This design was run with modified .lib files in place of the original ASAP7 PDK's. Gate delays, capacitances and power were changed (see the excerpt below), so these are not the results of the original ASAP7. The PDK's .lef, .gds and wire RC files are unchanged.

## src/rtl/risc_stack_pkg.sv

```systemverilog
// Shared constants, level-width helper and push/pop op decode for the call stack.
package risc_stack_pkg;

  localparam int unsigned DefDataW = 12;
  localparam int unsigned DefDepth = 8;

  function automatic int unsigned level_w(input int unsigned depth);
    return $clog2(depth + 1);
  endfunction

  // Encoded as {push, pop} so the request pins map straight onto the op.
  typedef enum logic [1:0] {
    OpNop     = 2'b00,
    OpPop     = 2'b01,
    OpPush    = 2'b10,
    OpPushPop = 2'b11
  } stack_op_e;

endpackage

```

## src/rtl/risc_stack_mem.sv

```systemverilog
// Stack entry storage: single synchronous write port, single asynchronous read port.
module risc_stack_mem #(
  parameter int unsigned MEM_W = 12,
  parameter int unsigned DEPTH = 8,
  parameter int unsigned ADDR_W = $clog2(DEPTH)
) (
  input  logic              clk,
  input  logic              we,
  input  logic [ADDR_W-1:0] waddr,
  input  logic [MEM_W-1:0]  wdata,
  input  logic [ADDR_W-1:0] raddr,
  output logic [MEM_W-1:0]  rdata
);

  logic [MEM_W-1:0] mem [DEPTH];

  always_ff @(posedge clk) begin
    if (we) begin
      mem[waddr] <= wdata;
    end
  end

  // Out-of-range reads only occur for non-power-of-two depths at level 0; never consumed.
  always_comb begin
    rdata = '0;
    if (32'(raddr) < DEPTH) begin
      rdata = mem[raddr];
    end
  end

endmodule

```

## src/rtl/risc_stack_gen2.sv

```systemverilog
// Parametrised PC/PSW LIFO with status flags, sticky errors and a registered pop port.
// Optional per-entry even parity is enabled by defining RISC_STACK_PARITY_EN.
module risc_stack_gen2
  import risc_stack_pkg::*;
#(
  parameter int unsigned DATA_W    = DefDataW,
  parameter int unsigned DEPTH     = DefDepth,
  parameter int unsigned AFULL_LVL = DEPTH - 1
) (
  input  logic                      clk,
  input  logic                      reset,
  input  logic                      pushenbl,
  input  logic                      popenbl,
  input  logic [DATA_W-1:0]         pushdatain,
  input  logic                      clr_err,
  output logic [DATA_W-1:0]         popdataout,
  output logic                      pop_valid,
  output logic                      stack_full,
  output logic                      stack_empty,
  output logic                      half_full,
  output logic                      almost_full,
  output logic [level_w(DEPTH)-1:0] level,
`ifdef RISC_STACK_PARITY_EN
  output logic                      parity_err,
  output logic                      parity_err_sticky,
`endif
  output logic                      overflow,
  output logic                      underflow
);

  localparam int unsigned LvlW  = level_w(DEPTH);
  localparam int unsigned AddrW = $clog2(DEPTH);
`ifdef RISC_STACK_PARITY_EN
  localparam int unsigned MemW  = DATA_W + 1;
`else
  localparam int unsigned MemW  = DATA_W;
`endif

  logic [LvlW-1:0]   level_q, level_d;
  logic [DATA_W-1:0] pop_data_q, pop_data_d;
  logic              pop_valid_q, pop_valid_d;
  logic              overflow_q, overflow_d;
  logic              underflow_q, underflow_d;

  logic [LvlW-1:0]   top_idx;
  logic              is_full, is_empty;
  logic              mem_we;
  logic [AddrW-1:0]  mem_waddr;
  logic [MemW-1:0]   mem_wdata, mem_rdata;
  logic              mem_pop;
  stack_op_e         op;

  assign op       = stack_op_e'({pushenbl, popenbl});
  assign top_idx  = level_q - LvlW'(1);
  assign is_full  = (level_q == LvlW'(DEPTH));
  assign is_empty = (level_q == '0);

`ifdef RISC_STACK_PARITY_EN
  assign mem_wdata = {^pushdatain, pushdatain};
`else
  assign mem_wdata = pushdatain;
`endif

  always_comb begin
    level_d     = level_q;
    pop_data_d  = pop_data_q;
    pop_valid_d = 1'b0;
    overflow_d  = overflow_q & ~clr_err;
    underflow_d = underflow_q & ~clr_err;
    mem_we      = 1'b0;
    mem_waddr   = top_idx[AddrW-1:0];
    mem_pop     = 1'b0;
    unique case (op)
      OpPush: begin
        if (is_full) begin
          overflow_d = 1'b1;
        end else begin
          mem_we    = 1'b1;
          mem_waddr = level_q[AddrW-1:0];
          level_d   = level_q + LvlW'(1);
        end
      end
      OpPop: begin
        if (is_empty) begin
          underflow_d = 1'b1;
        end else begin
          mem_pop     = 1'b1;
          pop_data_d  = mem_rdata[DATA_W-1:0];
          pop_valid_d = 1'b1;
          level_d     = top_idx;
        end
      end
      OpPushPop: begin
        pop_valid_d = 1'b1;
        if (is_empty) begin
          pop_data_d = pushdatain;
        end else begin
          // Replace the top entry: read old value and write new one in the same cycle.
          mem_pop    = 1'b1;
          pop_data_d = mem_rdata[DATA_W-1:0];
          mem_we     = 1'b1;
        end
      end
      default: ;
    endcase
  end

  always_ff @(posedge clk) begin
    if (reset) begin
      level_q     <= '0;
      pop_data_q  <= '0;
      pop_valid_q <= 1'b0;
      overflow_q  <= 1'b0;
      underflow_q <= 1'b0;
    end else begin
      level_q     <= level_d;
      pop_data_q  <= pop_data_d;
      pop_valid_q <= pop_valid_d;
      overflow_q  <= overflow_d;
      underflow_q <= underflow_d;
    end
  end

`ifdef RISC_STACK_PARITY_EN
  logic par_err_q, par_err_d;
  logic par_sticky_q, par_sticky_d;

  always_comb begin
    par_err_d    = mem_pop & (^mem_rdata);
    par_sticky_d = (par_sticky_q & ~clr_err) | par_err_d;
  end

  always_ff @(posedge clk) begin
    if (reset) begin
      par_err_q    <= 1'b0;
      par_sticky_q <= 1'b0;
    end else begin
      par_err_q    <= par_err_d;
      par_sticky_q <= par_sticky_d;
    end
  end

  assign parity_err        = par_err_q;
  assign parity_err_sticky = par_sticky_q;
`else
  logic unused_mem_pop;
  assign unused_mem_pop = mem_pop;
`endif

  risc_stack_mem #(
    .MEM_W (MemW),
    .DEPTH (DEPTH),
    .ADDR_W(AddrW)
  ) u_mem (
    .clk  (clk),
    .we   (mem_we),
    .waddr(mem_waddr),
    .wdata(mem_wdata),
    .raddr(top_idx[AddrW-1:0]),
    .rdata(mem_rdata)
  );

  assign popdataout  = pop_data_q;
  assign pop_valid   = pop_valid_q;
  assign level       = level_q;
  assign stack_full  = is_full;
  assign stack_empty = is_empty;
  assign half_full   = (level_q >= LvlW'(DEPTH / 2));
  assign almost_full = (level_q >= LvlW'(AFULL_LVL));
  assign overflow    = overflow_q;
  assign underflow   = underflow_q;

endmodule

```

## config.mk

```make
export PLATFORM = asap7
export DESIGN_NAME = risc_stack_gen2
export DESIGN_NICKNAME = d
export VERILOG_FILES = /design/src/rtl/risc_stack_pkg.sv /design/src/rtl/risc_stack_mem.sv /design/src/rtl/risc_stack_gen2.sv
export SDC_FILE = /design/constraint.sdc
export NUM_CORES = 1
export LEC_CHECK = 0
export ABC_AREA = 1
export BC_NLDM_LIB_FILES = /design/modified/asap7sc7p5t_AO_RVT_FF_nldm_211120.lib /design/modified/asap7sc7p5t_INVBUF_RVT_FF_nldm_220122.lib /design/modified/asap7sc7p5t_OA_RVT_FF_nldm_211120.lib /design/modified/asap7sc7p5t_SIMPLE_RVT_FF_nldm_211120.lib /design/modified/asap7sc7p5t_SEQ_RVT_FF_nldm_220123.lib
export BUFFER_PORTS_ARGS = -buffer_cell BUFx4_ASAP7_75t_R
export CELL_PAD_IN_SITES_DETAIL_PLACEMENT = 1
export CELL_PAD_IN_SITES_GLOBAL_PLACEMENT = 1
export CORE_MARGIN = 1
export CORE_UTILIZATION = 40
export CORNER = BC
export CTS_CLUSTER_DIAMETER = 5
export CTS_CLUSTER_SIZE = 8
export DETAILED_ROUTE_END_ITERATION = 6
export PLACE_DENSITY = 0.73
export SKIP_CTS_REPAIR_TIMING = 1
export SLEW_MARGIN = 10
export SYNTH_ARGS = -nofsm -noshare
export SYNTH_HDL_FRONTEND = slang
export SYNTH_SLANG_ARGS = --single-unit
```

## constraint.sdc

```tcl
# times in ps, capacitances in fF
create_clock -name clk -period 190 [get_ports clk]
set_input_delay 28.5 -clock clk [delete_from_list [all_inputs] [get_ports clk]]
set_output_delay 28.5 -clock clk [all_outputs]
set_load 5 [all_outputs]
```

## asap7_excerpts/config.mk

```make
# Excerpt of asap7/config.mk
# The design's config.mk overrides what is set with ?=.
export DONT_USE_CELLS          = *x1p*_ASAP7* *xp*_ASAP7*
export DONT_USE_CELLS          += SDF* ICG*
export PLACE_DENSITY ?= 0.60
export MIN_ROUTING_LAYER       ?= M2
export MIN_CLK_ROUTING_LAYER   ?= M4
export MAX_ROUTING_LAYER       ?= M7
```

## asap7_excerpts/tech.lef

```lef
# Excerpt of asap7/lef/asap7_tech_1x_201209.lef
LAYER M2
  TYPE ROUTING ;
  DIRECTION HORIZONTAL ;
  WIDTH 0.018 ;
  PITCH 0.045 0.036 ;
END M2
LAYER M3
  TYPE ROUTING ;
  DIRECTION VERTICAL ;
  PITCH 0.036 ;
  WIDTH 0.018 ;
END M3
LAYER M4
  TYPE ROUTING ;
  DIRECTION HORIZONTAL ;
  PITCH 0.048 ;
  WIDTH 0.024 ;
END M4
LAYER M5
  TYPE ROUTING ;
  DIRECTION VERTICAL ;
  PITCH 0.048 ;
  WIDTH 0.024 ;
END M5
LAYER M6
  TYPE ROUTING ;
  DIRECTION HORIZONTAL ;
  PITCH 0.064 ;
  WIDTH 0.032 ;
END M6
LAYER M7
  TYPE ROUTING ;
  DIRECTION VERTICAL ;
  PITCH 0.064 ;
  WIDTH 0.032 ;
  TYPE ROUTING ;
  DIRECTION VERTICAL ;
END M7
# Excerpt of asap7/lef/asap7sc7p5t_28_R_1x_220121a.lef
SITE asap7sc7p5t
  CLASS CORE ;
  SIZE 0.054 BY 0.270 ;
END asap7sc7p5t
```

## asap7_excerpts/setRC.tcl

```tcl
# Excerpt of asap7/setRC.tcl
# kohm/um and fF/um, for estimates until the routed wires are extracted.
set_layer_rc -layer M2 -resistance 4.62311E-02 -capacitance 1.84542E-01
set_layer_rc -layer M3 -resistance 3.63251E-02 -capacitance 1.53955E-01
set_layer_rc -layer M4 -resistance 2.03083E-02 -capacitance 1.89434E-01
set_layer_rc -layer M5 -resistance 1.93005E-02 -capacitance 1.71593E-01
set_layer_rc -layer M6 -resistance 1.18619E-02 -capacitance 1.76146E-01
set_layer_rc -layer M7 -resistance 1.25311E-02 -capacitance 1.47030E-01
set_wire_rc -signal -resistance 3.23151E-02 -capacitance 1.73323E-01
set_wire_rc -clock -resistance 5.13971E-02 -capacitance 1.44549E-01
```

## asap7_excerpts/modified/cells.lib

```liberty
/* Modified .lib (not the original ASAP7 values) */
/* An excerpt, not the whole library; the values are the modified ones that the flow read. Cells:
   for some kinds of gate, the type with the most total area after synthesis of run 1. Some cells of
   the worst setup path after layout of run 1 are included. Delay tables are given for some arcs of
   that path, cut to the rows and columns near its slews and loads. Further tables are examples,
   with their first few index points only. All files have the units and conditions of the first.
   Everything else is left out. */
/* /design/modified/asap7sc7p5t_AO_RVT_FF_nldm_211120.lib (modified) */
library (asap7sc7p5t_AO_RVT_FF_nldm_211120) {
  delay_model : table_lookup;
  capacitive_load_unit (1,ff);
  leakage_power_unit : "1pW";
  time_unit : "1ps";
  voltage_unit : "1V";
  input_threshold_pct_fall : 50;
  input_threshold_pct_rise : 50;
  nom_voltage : 0.77;
  output_threshold_pct_fall : 50;
  output_threshold_pct_rise : 50;
  slew_lower_threshold_pct_fall : 10;
  slew_lower_threshold_pct_rise : 10;
  slew_upper_threshold_pct_fall : 90;
  slew_upper_threshold_pct_rise : 90;
  lu_table_template (delay_template_7x7_x1) {
    variable_1 : input_net_transition;
    variable_2 : total_output_net_capacitance;
  }
  cell (AO21x1_ASAP7_75t_R) {
    area : 0.08748;
    pin (Y) {
      direction : output;
      function : "(A1 * A2) + (B)";
      max_capacitance : 46.08;
      timing () {
        related_pin : "A1";
        timing_sense : positive_unate;
        timing_type : combinational;
        cell_fall (delay_template_7x7_x1) {
          index_1 ("10, 20, 40");
          index_2 ("0.72, 1.44");
          values ( \
            "15.4346, 17.5737", \
            "18.2534, 20.41", \
            "22.3776, 24.5827" \
          );
        }
      }
    }
    pin (A1) {
      direction : input;
      capacitance : 0.607608;
    }
    pin (A2) {
      direction : input;
      capacitance : 0.62149;
    }
    pin (B) {
      direction : input;
      capacitance : 0.621774;
    }
  }
  cell (AOI21x1_ASAP7_75t_R) {
    area : 0.11664;
    leakage_power () {
      value : 46.0518;
    }
    pin (Y) {
      direction : output;
      function : "(!A1 * !B) + (!A2 * !B)";
      max_capacitance : 23.04;
    }
    pin (A1) {
      direction : input;
      capacitance : 1.21499;
    }
    pin (A2) {
      direction : input;
      capacitance : 1.06797;
    }
    pin (B) {
      direction : input;
      capacitance : 1.21679;
    }
  }
}
/* /design/modified/asap7sc7p5t_INVBUF_RVT_FF_nldm_220122.lib (modified) */
library (asap7sc7p5t_INVBUF_RVT_FF_nldm_211120) {
  lu_table_template (delay_template_7x7_x1) {
    variable_1 : input_net_transition;
    variable_2 : total_output_net_capacitance;
  }
  power_lut_template (power_template_7x7_x1) {
    variable_1 : input_transition_time;
    variable_2 : total_output_net_capacitance;
  }
  cell (BUFx2_ASAP7_75t_R) {
    area : 0.0729;
    leakage_power () {
      value : 38.2706;
    }
    pin (Y) {
      direction : output;
      function : "A";
      max_capacitance : 92.16;
    }
    pin (A) {
      direction : input;
      capacitance : 0.496256;
    }
  }
  cell (BUFx4_ASAP7_75t_R) {
    area : 0.10206;
    pin (Y) {
      direction : output;
      function : "A";
      max_capacitance : 184.32;
      timing () {
        related_pin : "A";
        timing_sense : positive_unate;
        timing_type : combinational;
        cell_fall (delay_template_7x7_x1) {
          index_1 ("5, 10");
          index_2 ("2.88, 5.76, 11.52");
          values ( \
            "18.3789, 20.867, 24.998", \
            "19.8393, 22.373, 26.5189" \
          );
        }
      }
    }
    pin (A) {
      direction : input;
      capacitance : 0.500491;
    }
  }
  cell (BUFx6f_ASAP7_75t_R) {
    area : 0.1458;
    pin (Y) {
      direction : output;
      function : "A";
      max_capacitance : 184.32;
      timing () {
        related_pin : "A";
        timing_sense : positive_unate;
        timing_type : combinational;
        cell_rise (delay_template_7x7_x1) {
          index_1 ("5, 10, 20");
          index_2 ("5.76, 11.52, 23.04, 46.08");
          values ( \
            "12.492, 15.3413, 20.5747, 30.7213", \
            "14.0119, 16.8366, 22.0678, 32.1801", \
            "16.4901, 19.327, 24.5899, 34.7229" \
          );
        }
      }
    }
    pin (A) {
      direction : input;
      capacitance : 1.14652;
    }
  }
  cell (INVx1_ASAP7_75t_R) {
    area : 0.04374;
    leakage_power () {
      value : 18.2651;
    }
    pin (Y) {
      direction : output;
      function : "!A";
      max_capacitance : 46.08;
      timing () {
        related_pin : "A";
        timing_sense : negative_unate;
        timing_type : combinational;
        cell_rise (delay_template_7x7_x1) {
          index_1 ("5, 10, 20");
          index_2 ("0.72, 1.44, 2.88");
          values ( \
            "4.47881, 6.18182, 9.51658", \
            "5.75337, 7.632, 10.9517", \
            "7.55712, 10.0525, 13.9846" \
          );
        }
      }
      internal_power () {
        related_pin : "A";
        rise_power (power_template_7x7_x1) {
          index_1 ("5, 10");
          index_2 ("0.72, 1.44, 2.88");
          values ( \
            "0.204509, 0.210626, 0.215644", \
            "0.196907, 0.200589, 0.204314" \
          );
        }
      }
    }
    pin (A) {
      direction : input;
      capacitance : 0.683716;
    }
  }
}
/* /design/modified/asap7sc7p5t_OA_RVT_FF_nldm_211120.lib (modified) */
library (asap7sc7p5t_OA_RVT_FF_nldm_211120) {
  lu_table_template (delay_template_7x7_x1) {
    variable_1 : input_net_transition;
    variable_2 : total_output_net_capacitance;
  }
  power_lut_template (power_template_7x7_x1) {
    variable_1 : input_transition_time;
    variable_2 : total_output_net_capacitance;
  }
  cell (OAI21x1_ASAP7_75t_R) {
    area : 0.11664;
    leakage_power () {
      value : 62.2707;
    }
    pin (Y) {
      direction : output;
      function : "(!A1 * !A2) + (!B)";
      max_capacitance : 46.08;
      timing () {
        related_pin : "A1";
        timing_sense : negative_unate;
        timing_type : combinational;
        cell_rise (delay_template_7x7_x1) {
          index_1 ("5, 10");
          index_2 ("0.72, 1.44, 2.88");
          values ( \
            "5.18439, 6.48723, 9.00796", \
            "6.20807, 7.49047, 10.0189" \
          );
        }
      }
      internal_power () {
        related_pin : "B";
        when : "(!A1 * A2)";
        rise_power (power_template_7x7_x1) {
          index_1 ("5, 10, 20");
          index_2 ("0.72, 1.44, 2.88");
          values ( \
            "0.537997, 0.5484, 0.562868", \
            "0.525534, 0.531811, 0.545075", \
            "0.525683, 0.530447, 0.53541" \
          );
        }
      }
    }
    pin (A1) {
      direction : input;
      capacitance : 1.07811;
    }
    pin (A2) {
      direction : input;
      capacitance : 0.93866;
    }
    pin (B) {
      direction : input;
      capacitance : 1.19963;
    }
  }
}
/* /design/modified/asap7sc7p5t_SIMPLE_RVT_FF_nldm_211120.lib (modified) */
library (asap7sc7p5t_SIMPLE_RVT_FF_nldm_250407) {
  lu_table_template (delay_template_7x7) {
    variable_1 : input_net_transition;
    variable_2 : total_output_net_capacitance;
  }
  cell (NAND2x1_ASAP7_75t_R) {
    area : 0.08748;
    cell_leakage_power : 59.1485;
    leakage_power () {
      value : 59.1485;
    }
    pin (Y) {
      direction : output;
      function : "(!A) + (!B)";
      max_capacitance : 46.08;
      timing () {
        related_pin : "A";
        timing_sense : negative_unate;
        timing_type : combinational;
        cell_rise (delay_template_7x7) {
          index_1 ("5, 10");
          index_2 ("0.72, 1.44");
          values ( \
            "5.58356, 7.02518", \
            "6.76367, 8.2139" \
          );
        }
      }
    }
    pin (A) {
      direction : input;
      capacitance : 1.1653;
    }
    pin (B) {
      direction : input;
      capacitance : 1.16699;
    }
  }
  cell (NOR2x1_ASAP7_75t_R) {
    area : 0.08748;
    cell_leakage_power : 22.019;
    leakage_power () {
      value : 22.019;
    }
    pin (Y) {
      direction : output;
      function : "(!A * !B)";
      max_capacitance : 46.08;
    }
    pin (A) {
      direction : input;
      capacitance : 0.806186;
    }
    pin (B) {
      direction : input;
      capacitance : 0.817101;
    }
  }
  cell (NOR2x2_ASAP7_75t_R) {
    area : 0.1458;
    pin (Y) {
      direction : output;
      function : "(!A * !B)";
      max_capacitance : 92.16;
      timing () {
        related_pin : "B";
        timing_sense : negative_unate;
        timing_type : combinational;
        cell_fall (delay_template_7x7) {
          index_1 ("10, 20");
          index_2 ("1.44, 2.88, 5.76, 11.52");
          values ( \
            "7.06292, 9.003, 12.4576, 19.1541", \
            "8.75629, 11.3219, 15.4319, 22.2254" \
          );
        }
      }
    }
    pin (A) {
      direction : input;
      capacitance : 1.56015;
    }
    pin (B) {
      direction : input;
      capacitance : 1.64767;
    }
  }
  cell (OR3x1_ASAP7_75t_R) {
    area : 0.08748;
    cell_leakage_power : 41.4998;
    leakage_power () {
      value : 41.4998;
    }
    pin (Y) {
      direction : output;
      function : "(A) + (B) + (C)";
      max_capacitance : 46.08;
      timing () {
        related_pin : "A";
        timing_sense : positive_unate;
        timing_type : combinational;
        cell_rise (delay_template_7x7) {
          index_1 ("5, 10");
          index_2 ("0.72, 1.44, 2.88");
          values ( \
            "8.28799, 10.0149, 13.2516", \
            "9.45553, 11.1846, 14.4276" \
          );
        }
      }
    }
    pin (A) {
      direction : input;
      capacitance : 0.640621;
    }
    pin (B) {
      direction : input;
      capacitance : 0.600923;
    }
    pin (C) {
      direction : input;
      capacitance : 0.633343;
    }
  }
  cell (XOR2x2_ASAP7_75t_R) {
    area : 0.16038;
    cell_leakage_power : 74.1284;
    leakage_power () {
      value : 74.1284;
    }
    pin (Y) {
      direction : output;
      function : "(A * !B) + (!A * B)";
      max_capacitance : 92.16;
      timing () {
        related_pin : "A";
        timing_sense : non_unate;
        timing_type : combinational;
        cell_rise (delay_template_7x7) {
          index_1 ("5, 10");
          index_2 ("1.44, 2.88, 5.76");
          values ( \
            "24.175, 26.8806, 31.4864", \
            "25.7107, 28.4206, 33.0254" \
          );
        }
      }
    }
    pin (A) {
      direction : input;
      capacitance : 0.975909;
    }
    pin (B) {
      direction : input;
      capacitance : 1.06011;
    }
  }
}
/* /design/modified/asap7sc7p5t_SEQ_RVT_FF_nldm_220123.lib (modified) */
library (asap7sc7p5t_SEQ_RVT_FF_nldm_220123) {
  lu_table_template (delay_template_7x7) {
    variable_1 : input_net_transition;
    variable_2 : total_output_net_capacitance;
  }
  power_lut_template (passive_power_template_7x1) {
    variable_1 : input_transition_time;
  }
  cell (DFFHQNx1_ASAP7_75t_R) {
    area : 0.2916;
    leakage_power () {
      value : 81.3769;
    }
    pin (QN) {
      direction : output;
      function : "IQN";
      max_capacitance : 46.08;
    }
    pin (CLK) {
      direction : input;
      capacitance : 0.433268;
      internal_power () {
        when : "(!D * !QN)";
        fall_power (passive_power_template_7x1) {
          index_1 ("5, 10");
          values ( \
            "0.948919, 0.94126" \
          );
        }
      }
    }
    pin (D) {
      direction : input;
      capacitance : 0.51572;
    }
    ff (IQN,IQNN) {
      clocked_on : "CLK";
      next_state : "!D";
    }
  }
  cell (DFFHQNx2_ASAP7_75t_R) {
    area : 0.30618;
    pin (QN) {
      direction : output;
      function : "IQN";
      max_capacitance : 92.16;
      timing () {
        related_pin : "CLK";
        timing_sense : non_unate;
        timing_type : rising_edge;
        cell_rise (delay_template_7x7) {
          index_1 ("5, 10, 20");
          index_2 ("1.44, 2.88, 5.76");
          values ( \
            "26.773, 29.3942, 33.5708", \
            "27.8385, 30.4581, 34.6499", \
            "29.5982, 32.2174, 36.3924" \
          );
        }
      }
    }
    pin (CLK) {
      direction : input;
      capacitance : 0.433226;
    }
    pin (D) {
      direction : input;
      capacitance : 0.515889;
    }
    ff (IQN,IQNN) {
      clocked_on : "CLK";
      next_state : "!D";
    }
  }
}
```

# results with the modified .lib
Cells and area after synthesis of run 1, for the excerpt's cell types --
Cells by type:
- DFFHQNx1 | number 115, area of all instances 33.534 um2
- OAI21x1 | number 269, area of all instances 31.376 um2
- INVx1 | number 192, area of all instances 8.398 um2
- NOR2x1 | number 60, area of all instances 5.249 um2
- NAND2x1 | number 49, area of all instances 4.287 um2
- BUFx2 | number 24, area of all instances 1.750 um2
- AOI21x1 | number 7, area of all instances 0.816 um2
- BUFx6f | number 2, area of all instances 0.292 um2
- XOR2x2 | number 1, area of all instances 0.160 um2
- NOR2x2 | number 1, area of all instances 0.146 um2
- AO21x1 | number 1, area of all instances 0.087 um2
- OR3x1 | number 1, area of all instances 0.087 um2
- types not in the excerpt (10) | number 82, area of all instances 9.535 um2
- all cells | number 804, area of all instances 95.718 um2

Slew, load and delay along the final worst setup path of run 1 --
Loads are pin plus wire capacitance. Wire resistance can move a delay away from a plain table lookup.
Start of the path: path kind reg-to-output, launch clock arrival 54.8 ps
Arc by arc:
- DFFHQNx2 | timing arc CLK->QN, edge in and out rise->rise, input wire delay 0.0 ps, input slew 9.0 ps, fanout 3, load 4.63 fF, cell delay 32.7 ps, arrival at the output 87.5 ps
- BUFx6f | timing arc A->Y, edge in and out rise->rise, input wire delay 0.3 ps, input slew 18.1 ps, fanout 10, load 13.94 fF, cell delay 18.9 ps, arrival at the output 106.6 ps
- NOR2x2 | timing arc B->Y, edge in and out rise->fall, input wire delay 1.4 ps, input slew 18.8 ps, fanout 4, load 3.41 fF, cell delay 11.7 ps, arrival at the output 119.7 ps
- AO21x1 | timing arc A1->Y, edge in and out fall->fall, input wire delay 0.4 ps, input slew 13.6 ps, fanout 1, load 0.55 fF, cell delay 15.9 ps, arrival at the output 136.1 ps
- BUFx4 | timing arc A->Y, edge in and out fall->fall, input wire delay 0.0 ps, input slew 6.2 ps, fanout 1, load 5.14 fF, cell delay 20.5 ps, arrival at the output 156.6 ps
End of the path: data arrival time 157.0 ps, required time 161.5 ps, slack 4.5 ps

# results with the modified .lib
==> impl_metrics.env, run 1 <==
export IMPL_ys_top_cells_by_count="269 x OAI21x1, 192 x INVx1, 115 x DFFHQNx1"
export IMPL_clock_sinks=115
export IMPL_rows=56
export IMPL_grt_overflow=0
export IMPL_track_usage_pct=8.64
export IMPL_clock_skew_ps=3.71
export IMPL_dr_total_vias=6617
export IMPL_synth_cells=804
export IMPL_rsz0062_at_grt="true"
export IMPL_cts_tree="built"
export IMPL_io_buffers=39
export IMPL_slowest_stage="DFFHQNx2"
export IMPL_r2r_slack_ps=7
export IMPL_yosysMostFrequentCell="OAI21x1"
export IMPL_yosysSeqAreaShare_pct=35.0
export IMPL_min_period_over_period_pct=97.6
export IMPL_finalCriticalPeriod_ps=186
export IMPL_synth_flop_cell="DFFHQNx1"
export IMPL_synth_area_um2=95.7
export IMPL_drtIter0Drc=72
export IMPL_endpoint_kind="output pin"
export IMPL_tightest_slew_ps=93.0
export IMPL_cts_htree_levels=4
export IMPL_io_pins=40
export IMPL_drt_pass1_iterations=4
export IMPL_n_antenna_cell=0
export IMPL_final_cells=995
export IMPL_numCtsBuffers=17
export IMPL_grt_max_degree=25
export IMPL_leakage_nw=36.1
export IMPL_rr_worst_depth=11
export IMPL_drive_gt1_share_pct=18.3
export IMPL_regToRegStartpoint="level[0]$_SDFFE_PP0P_"
export IMPL_synth_avg_cell_area_um2=0.119
export IMPL_crit_path_start="level[1]$_SDFFE_PP0P_"
export IMPL_design_die_area_um2=305
export IMPL_ff_latch_area_um2=33.6
export IMPL_crit_chain="BUFx6f -> NOR2x2 -> AO21x1 -> BUFx4"
export IMPL_areaGrowthSynthToFinish_pct=15.2
export IMPL_dr_max_layer_used="M5"
export IMPL_clk_latency_ps=57
export IMPL_cp_required_ps=162
export IMPL_slew_viol_final=0
export IMPL_totalWireLength_mm=2.07
export IMPL_ys_ff_latch=115
export IMPL_wl_m4_um=128
export IMPL_layout_nets=889
export IMPL_ys_warn_count=1
export IMPL_cts_buffer_depth=2
export IMPL_initial_utilization_pct=41.1
export IMPL_avgRoutedWirePerCell_um=2.08
export IMPL_fin_setup_tns_ps=0
export IMPL_multi_input_area_um2=49.5
export IMPL_synthDistinctLibCells=22
export IMPL_wl_m2_um=863
export IMPL_finalPower_mw=5.38
export IMPL_hold_path_class="primary input to flip-flop"
export IMPL_cts_root_buffer_cell="BUFx4"
export IMPL_drv_cap=0
export IMPL_n_fill_cell=1519
export IMPL_vias_per_cell=6.65
export IMPL_outcome="complete, no violations"
export IMPL_drc=0
export IMPL_critical_path_class="flip-flop to output pin"
export IMPL_dp_cells=950
export IMPL_worstReg2RegEnd="u_mem.mem[1][9]$_DFFE_PP_"
export IMPL_async_flop_share_pct=0
export IMPL_power_density_nw_per_um2=48800
export IMPL_clk_pin_slew_worst_paths_ps=9
export IMPL_crit_path_max_fanout=10
export IMPL_synth_largest_area_cell="DFFHQNx1"
export IMPL_startpoint_type="flip-flop"
export IMPL_peakVddDrop_uv=10300
export IMPL_m3WireLength_mm=1.03
export IMPL_core_area_um2=233
export IMPL_post_dp_hpwl_mm=1.56
export IMPL_die_h_um=17.5
export IMPL_syn_nets=821
export IMPL_setup_viol=0
export IMPL_die_w_um=17.5
export IMPL_synth_area_leaders="DFFHQNx1 35%, OAI21x1 33%, INVx1 8.8%, NOR2x1 5.5%, NAND2x1 4.5%"
export IMPL_grt_pass1_wl_mm=3.34
export IMPL_max_freq_ghz=5.39
export IMPL_grt_pass1_vias=6572
export IMPL_yosysTopAreaCellShare_pct=35.0
export IMPL_timing_slew_headroom_pct=71.0
export IMPL_finalHoldViolCount=0
export IMPL_endpoint="almost_full"
export IMPL_worst_endpoint_arrival_ps=157
export IMPL_max_stage_delay_ps=33
export IMPL_ant_nets=0
export IMPL_gp_congestion=0.545
-- worst max-delay path: cells and delay by family (launching register included) --
kind,cells,cell delay (ps)
AND/OR/NAND/NOR,1,12
flip-flops,1,33
buffers and inverters,2,39
AO/OA/AOI/OAI,1,16
-- metal layers --
metal  vias to the layer above  global-route usage [%]
M1                        2664                       -
M2                        3673                    20.4
M3                         241                    17.3
M4                          39                    1.83
M5                           0                    2.52
M6                           0                       0
M7                           -                       0
-- per-stage QoR --
step / hold WS, ps / cell area, um2 / util (%) / worst slack (ps)
detailed placement: 27.7 / 104 / 44.5 / 8.28
finish: 7.14 / 110 / 47.4 / 4.47
floorplan: 26.9 / 95.7 / - / 19.6
global placement: 27.4 / 104 / 44.5 / 11.6
global route: 4.95 / 110 / 47.4 / -2.25
CTS: -12.2 / 108 / 46.6 / -21.3
-- layout by cell type (no fill, tap or decap) --
cell type	n
INVx1	191
OR3x1	1
OAI21x1	269
DFFHQNx1	112
AO22x1	2
BUFx2	7
AO21x1	1
BUFx10	16
BUFx6f	21
OA211x2	1
OAI22x1	22
BUFx8	5
BUFx3	34
BUFx4f	2
NAND2x1	48
XOR2x2	1
OA21x2	16
AOI21x1	7
INVx3	3
DFFHQNx2	3
INVx2	9
NOR2x1	58
NOR3x1	1
BUFx4	38
NOR2x2	3
NAND2x2	3
NAND3x1	9
-- power by group --
part / internal, mW / switching [mW]
combinational: 0.878 / 1.11
clock: 0.701 / 0.333
sequential: 2.15 / 0.206
-- flip-flops by register name, summed over array words and instances, names as in the netlist --
signal and cells:
underflow 1, level 4, popdataout 12, u_mem.mem 96, overflow 1, pop_valid 1
-- cell type report --
cell class / count / area share (%)
clock buffers: 26 / 4.11
multi-input cells: 442 / 44.9
flip-flops and latches: 115 / 30.5
well taps: 112 / 2.96
repair buffers: 97 / 9.31
clock inverters: 4 / 0.251
inverters: 199 / 8.00
-- logic make-up after synthesis --
group / count (synthesis) / synth area share (%)
buf+inv: 247 / 13.4
compound gates: 318 / 39.2
flops: 115 / 35.0
simple gates: 123 / 12.2
xor+xnor: 1 / 0.168
-- how the worst min path moves through the flow --
| stage | from | endpoint | slack, ps | cells past startpoint |
|---|---|---|---|---|
| after floorplan | u_mem.mem[0][11]$_DFFE_PP_ | u_mem.mem[0][11]$_DFFE_PP_ | 27 | 3 |
| after global routing | clr_err | overflow$_SDFF_PP0_ | 5 | 5 |
| after detailed placement | u_mem.mem[0][11]$_DFFE_PP_ | u_mem.mem[0][11]$_DFFE_PP_ | 28 | 3 |
| final | clr_err | underflow$_SDFF_PP0_ | 7 | 5 |
| after global placement | u_mem.mem[0][11]$_DFFE_PP_ | u_mem.mem[0][11]$_DFFE_PP_ | 27 | 3 |
| after CTS | reset | popdataout[8]$_SDFFE_PP0P_ | -12 | 2 |
Note: power is estimated with default switching activity, not from simulation.
==> inputs of run 2 (changes only) <==
==> constraint.sdc (replaced) <==
# times in ps, capacitances in fF
create_clock -name clk -period 190 [get_ports clk]
set_input_delay 9.5 -clock clk [delete_from_list [all_inputs] [get_ports clk]]
set_output_delay 9.5 -clock clk [all_outputs]
set_load 5 [all_outputs]
# results with the modified .lib
==> impl_metrics.env, run 2 (synthesis gave the netlist of run 1 again) <==
export IMPL_finalPower_mw=5.38
export IMPL_n_antenna_cell=0
export IMPL_die_w_um=17.5
export IMPL_ant_nets=0
export IMPL_cts_buffer_depth=2
export IMPL_design_die_area_um2=305
export IMPL_avgRoutedWirePerCell_um=2.11
export IMPL_drc=0
export IMPL_pre_cts_slack_ps=12.5
export IMPL_finalHoldViolCount=0
export IMPL_worst_endpoint_arrival_ps=174
export IMPL_crit_chain="BUFx3 -> NOR2x1 -> AO21x1 -> BUFx4"
export IMPL_drtIter0Drc=71
export IMPL_top_register="u_mem.mem"
export IMPL_numCtsBuffers=17
export IMPL_clock_sinks=115
export IMPL_rows=56
export IMPL_post_dp_hpwl_mm=1.51
export IMPL_rsz0062_at_grt="true"
export IMPL_clock_skew_ps=4.89
export IMPL_hold_path_class="primary input to flip-flop"
export IMPL_n_fill_cell=1576
export IMPL_mostFrequentLayoutCells="269 x OAI21x1, 191 x INVx1, 115 x DFFHQNx1"
export IMPL_swShare_pct=30.8
export IMPL_initial_utilization_pct=41.1
export IMPL_crit_path_max_fanout=5
export IMPL_seqPwrFrac_pct=43.8
export IMPL_crit_buf_inv=2
export IMPL_vias_per_cell=6.71
export IMPL_largest_reg_flops=96
export IMPL_drt_pass1_iterations=3
export IMPL_dr_total_vias=6603
export IMPL_crit_family="buffers and inverters"
export IMPL_p_comb_share_pct=36.0
export IMPL_timing_final_ws_setup_ps=6.11
export IMPL_critical_path_class="flip-flop to output pin"
export IMPL_finalCriticalPeriod_ps=184
export IMPL_max_freq_ghz=5.44
export IMPL_core_area_um2=233
export IMPL_io_buffers=39
export IMPL_peakVddDrop_uv=10900
export IMPL_grt_max_degree=49
export IMPL_min_period_over_period_pct=96.8
export IMPL_setup_viol=0
export IMPL_max_stage_delay_ps=32
export IMPL_grt_pass1_wl_mm=3.26
export IMPL_totalWireLength_mm=2.07
export IMPL_timing_slew_headroom_pct=71.1
export IMPL_final_common_cell="OAI21x1"
export IMPL_clk_pin_slew_worst_paths_ps=10
export IMPL_die_h_um=17.5
export IMPL_power_density_nw_per_um2=49700
export IMPL_slowest_stage="DFFHQNx1"
export IMPL_leakage_nw=34.6
export IMPL_endpoint_kind="output pin"
export IMPL_gp_congestion=0.563
export IMPL_cp_required_ps=181
export IMPL_outcome="complete, no violations"
export IMPL_grt_overflow=0
export IMPL_cts_root_buffer_cell="BUFx4"
export IMPL_slew_viol_final=0
export IMPL_tightest_slew_ps=92.5
export IMPL_cts_htree_levels=4
export IMPL_drv_cap=0
export IMPL_areaGrowthSynthToFinish_pct=13.2
export IMPL_cts_tree="built"
export IMPL_switchingPower_mw=1.66
export IMPL_io_pins=40
export IMPL_drive_gt1_share_pct=16.7
export IMPL_internal_power_mw=3.72
export IMPL_clk_latency_ps=58
export IMPL_grt_pass1_vias=6375
export IMPL_power_clock_fraction_pct=20.2
export IMPL_track_usage_pct=8.49
export IMPL_layout_nets=876
export IMPL_startpoint_type="flip-flop"
run 2: cell types whose count changed in the layout (fill, tap and decap cells not counted), sizes merged:
cell | before | now
BUF | 123 | 108
INV | 203 | 207
run 2: final timing paths:
path	from	end	slack (ps)	depth (start not counted)
max	level[1]$_SDFFE_PP0P_	almost_full	6	4
min	popenbl	overflow$_SDFF_PP0_	1	5
max reg2reg	level[0]$_SDFFE_PP0P_	u_mem.mem[7][3]$_DFFE_PP_	8	9
min reg2reg	u_mem.mem[1][4]$_DFFE_PP_	u_mem.mem[1][4]$_DFFE_PP_	28	3
run 2: stage by stage:
stage	TNS, ps	area, um2	instances	util, %	hold WS, ps
2_1_floorplan	0	95.7	804	-	25.7
3_3_place_gp	0	102	933	43.7	27.5
3_5_place_dp	0	102	933	43.7	27.8
4_1_cts	-3.83	107	965	45.9	-31.7
5_1_grt	-1.80	108	984	46.6	0.0803
6_report	0	108	984	46.6	1.04
run 2: cell type report:
class,instances,area (um2),share of cell area (%)
multi-input combinational,442,49.4,45.6
sequential,115,33.5,30.9
inverter,199,8.82,8.14
timing repair buffer,84,8.25,7.62
clock buffer,24,4.58,4.22
tap,112,3.27,3.01
clock inverter,8,0.525,0.484
run 2: power by group through the flow:
stage | clock (mW) | combinational [mW] | sequential [mW]
floorplan | 0 | 1.72 | 2.37
detailed placement | 0 | 1.93 | 2.39
global route | 1.13 | 2.04 | 2.37
global placement | 0 | 1.88 | 2.39
finish | 1.09 | 1.94 | 2.35
CTS | 1.10 | 1.93 | 2.36
run 2: routing by layer:
layer	wire length [um]	track usage, %
M3	1040	17.4
M6	0	0
M4	94	2.00
M2	912	20.0
M7	0	0
M5	29	1.81
run 2: worst register-to-register path: stages, from the launching register on:
cell and delay (ps):
DFFHQNx1 33, NAND2x1 15, BUFx3 21, NAND2x1 10, INVx1 6, OAI21x1 7
OAI21x1 18, NOR2x1 19, NAND2x1 26, OAI21x1 18
==> inputs of run 3 (changes only) <==
REMOVE_ABC_BUFFERS = 1   (was default)
SLEW_MARGIN = 30   (was 10)
# results with the modified .lib
==> impl_metrics.env, run 3 (synthesis gave the netlist of run 1 again) <==
export IMPL_outcome="complete, no violations"
export IMPL_power_density_nw_per_um2=49100
export IMPL_post_dp_hpwl_mm=1.53
export IMPL_max_stage_delay_ps=32
export IMPL_clock_skew_ps=4.00
export IMPL_drive_gt1_share_pct=17.2
export IMPL_timing_slew_headroom_pct=70.9
export IMPL_totalWireLength_mm=2.06
export IMPL_slew_viol_final=0
export IMPL_fin_setup_tns_ps=0
export IMPL_rows=56
export IMPL_rsz0062_at_grt="false"
export IMPL_clk_latency_ps=57
export IMPL_finalCriticalPeriod_ps=182
export IMPL_die_h_um=17.5
export IMPL_tightest_slew_ps=93.0
export IMPL_cts_buffer_depth=2
export IMPL_hold_path_class="primary input to flip-flop"
export IMPL_areaGrowthSynthToFinish_pct=13.7
export IMPL_clock_sinks=115
export IMPL_initial_utilization_pct=41.1
export IMPL_wl_m4_um=124
export IMPL_vias_per_cell=6.75
export IMPL_hold_slack_ps=3.77
export IMPL_ff_latch_area_um2=33.5
export IMPL_final_common_cell="OAI21x1"
export IMPL_gp_congestion=0.559
export IMPL_startpoint_type="flip-flop"
export IMPL_crit_chain="NAND2x2 -> NOR2x1 -> BUFx4f -> BUFx4"
export IMPL_m3WireLength_um=999
export IMPL_core_area_um2=233
export IMPL_n_antenna_cell=0
export IMPL_grt_overflow=0
export IMPL_drt_pass1_iterations=3
export IMPL_grt_pass1_wl_mm=3.29
export IMPL_min_period_over_period_pct=95.6
export IMPL_top_register="u_mem.mem"
export IMPL_cts_root_buffer_cell="BUFx4"
export IMPL_finalHoldViolCount=0
export IMPL_numCtsBuffers=17
export IMPL_die_w_um=17.5
export IMPL_max_freq_ghz=5.50
export IMPL_multi_input_area_um2=49.4
export IMPL_drc=0
export IMPL_io_buffers=39
export IMPL_wl_m2_um=900
export IMPL_critical_path_class="flip-flop to output pin"
export IMPL_io_pins=40
export IMPL_worst_endpoint_arrival_ps=172
export IMPL_slowest_stage="DFFHQNx1"
export IMPL_cts_tree="built"
export IMPL_cp_required_ps=181
export IMPL_crit_buf_inv=2
export IMPL_n_fill_cell=1543
export IMPL_grt_pass1_vias=6400
export IMPL_crit_family="buffers and inverters"
export IMPL_drv_cap=0
export IMPL_layout_nets=883
export IMPL_ant_nets=0
export IMPL_dr_total_vias=6680
export IMPL_setup_viol=0
export IMPL_avgRoutedWirePerCell_um=2.08
export IMPL_crit_path_max_fanout=10
export IMPL_peakVddDrop_uv=11200
export IMPL_drtIter0Drc=70
export IMPL_leakage_nw=34.8
export IMPL_clk_pin_slew_worst_paths_ps=10
export IMPL_endpoint_kind="output pin"
export IMPL_largest_reg_flops=96
export IMPL_grt_max_degree=49
export IMPL_track_usage_pct=8.55
export IMPL_mostFrequentLayoutCells="269 x OAI21x1, 192 x INVx1, 115 x DFFHQNx1"
export IMPL_cts_htree_levels=4
export IMPL_design_die_area_um2=305
-- run 3: through the flow --
| stage | power (mW) | utilization, % | area, um2 | std cells | setup slack, ps |
|---|---|---|---|---|---|
| detailed placement | 4.33 | 43.9 | 102 | 939 | 9.03 |
| finish | 5.34 | 46.8 | 109 | 989 | 8.33 |
| CTS | 5.35 | 46.0 | 107 | 969 | -3.72 |
| floorplan | 4.04 | - | 91.7 | 756 | -182 |
| global route | 5.51 | 46.8 | 109 | 989 | 1.53 |
| global placement | 4.28 | 43.9 | 102 | 939 | 14.5 |
-- run 3: cell type report --
type | count | share of cell area (%)
well taps | 112 | 3.00
flip-flops and latches | 115 | 30.8
repair buffers | 91 | 8.19
multi-input cells | 442 | 45.4
clock inverters | 5 | 0.268
clock buffers | 25 | 4.19
inverters | 199 | 8.09
-- run 3: report_power, final --
part	total (mW)	switching, mW	internal (mW)
Sequential	2.36	0.204	2.15
Clock	1.04	0.329	0.709
Combinational	1.95	1.09	0.853
-- run 3: per-layer routing --
metal	share of wire (%)	global-route usage (%)	vias up
M7	0	0	-
M6	0	0	0
M5	1.5	2.09	0
M4	6.0	2.09	31
M3	49	16.8	215
M2	44	20.7	3782
M1	-	-	2652
-- run 3: path summary, 6_finish.rpt --
| check | slack, ps | cells past startpoint | to | start |
|---|---|---|---|---|
| worst max-delay path | 8 | 4 | stack_empty | level[1]$_SDFFE_PP0P_ |
| worst min-delay path | 4 | 4 | u_mem.mem[0][6]$_DFFE_PP_ | pushdatain[6] |
| worst max register to register | 12 | 9 | u_mem.mem[7][3]$_DFFE_PP_ | level[0]$_SDFFE_PP0P_ |
| worst min register to register | 28 | 3 | u_mem.mem[4][6]$_DFFE_PP_ | u_mem.mem[4][6]$_DFFE_PP_ |
-- run 3: worst register-to-register path: stages (launching register included) --
cell	delay, ps
DFFHQNx1	33
INVx1	20
NAND2x1	13
NAND2x1	8
OAI22x1	17
INVx2	16
NAND2x1	24
BUFx6f	23
OAI21x1	12
OAI21x1	4
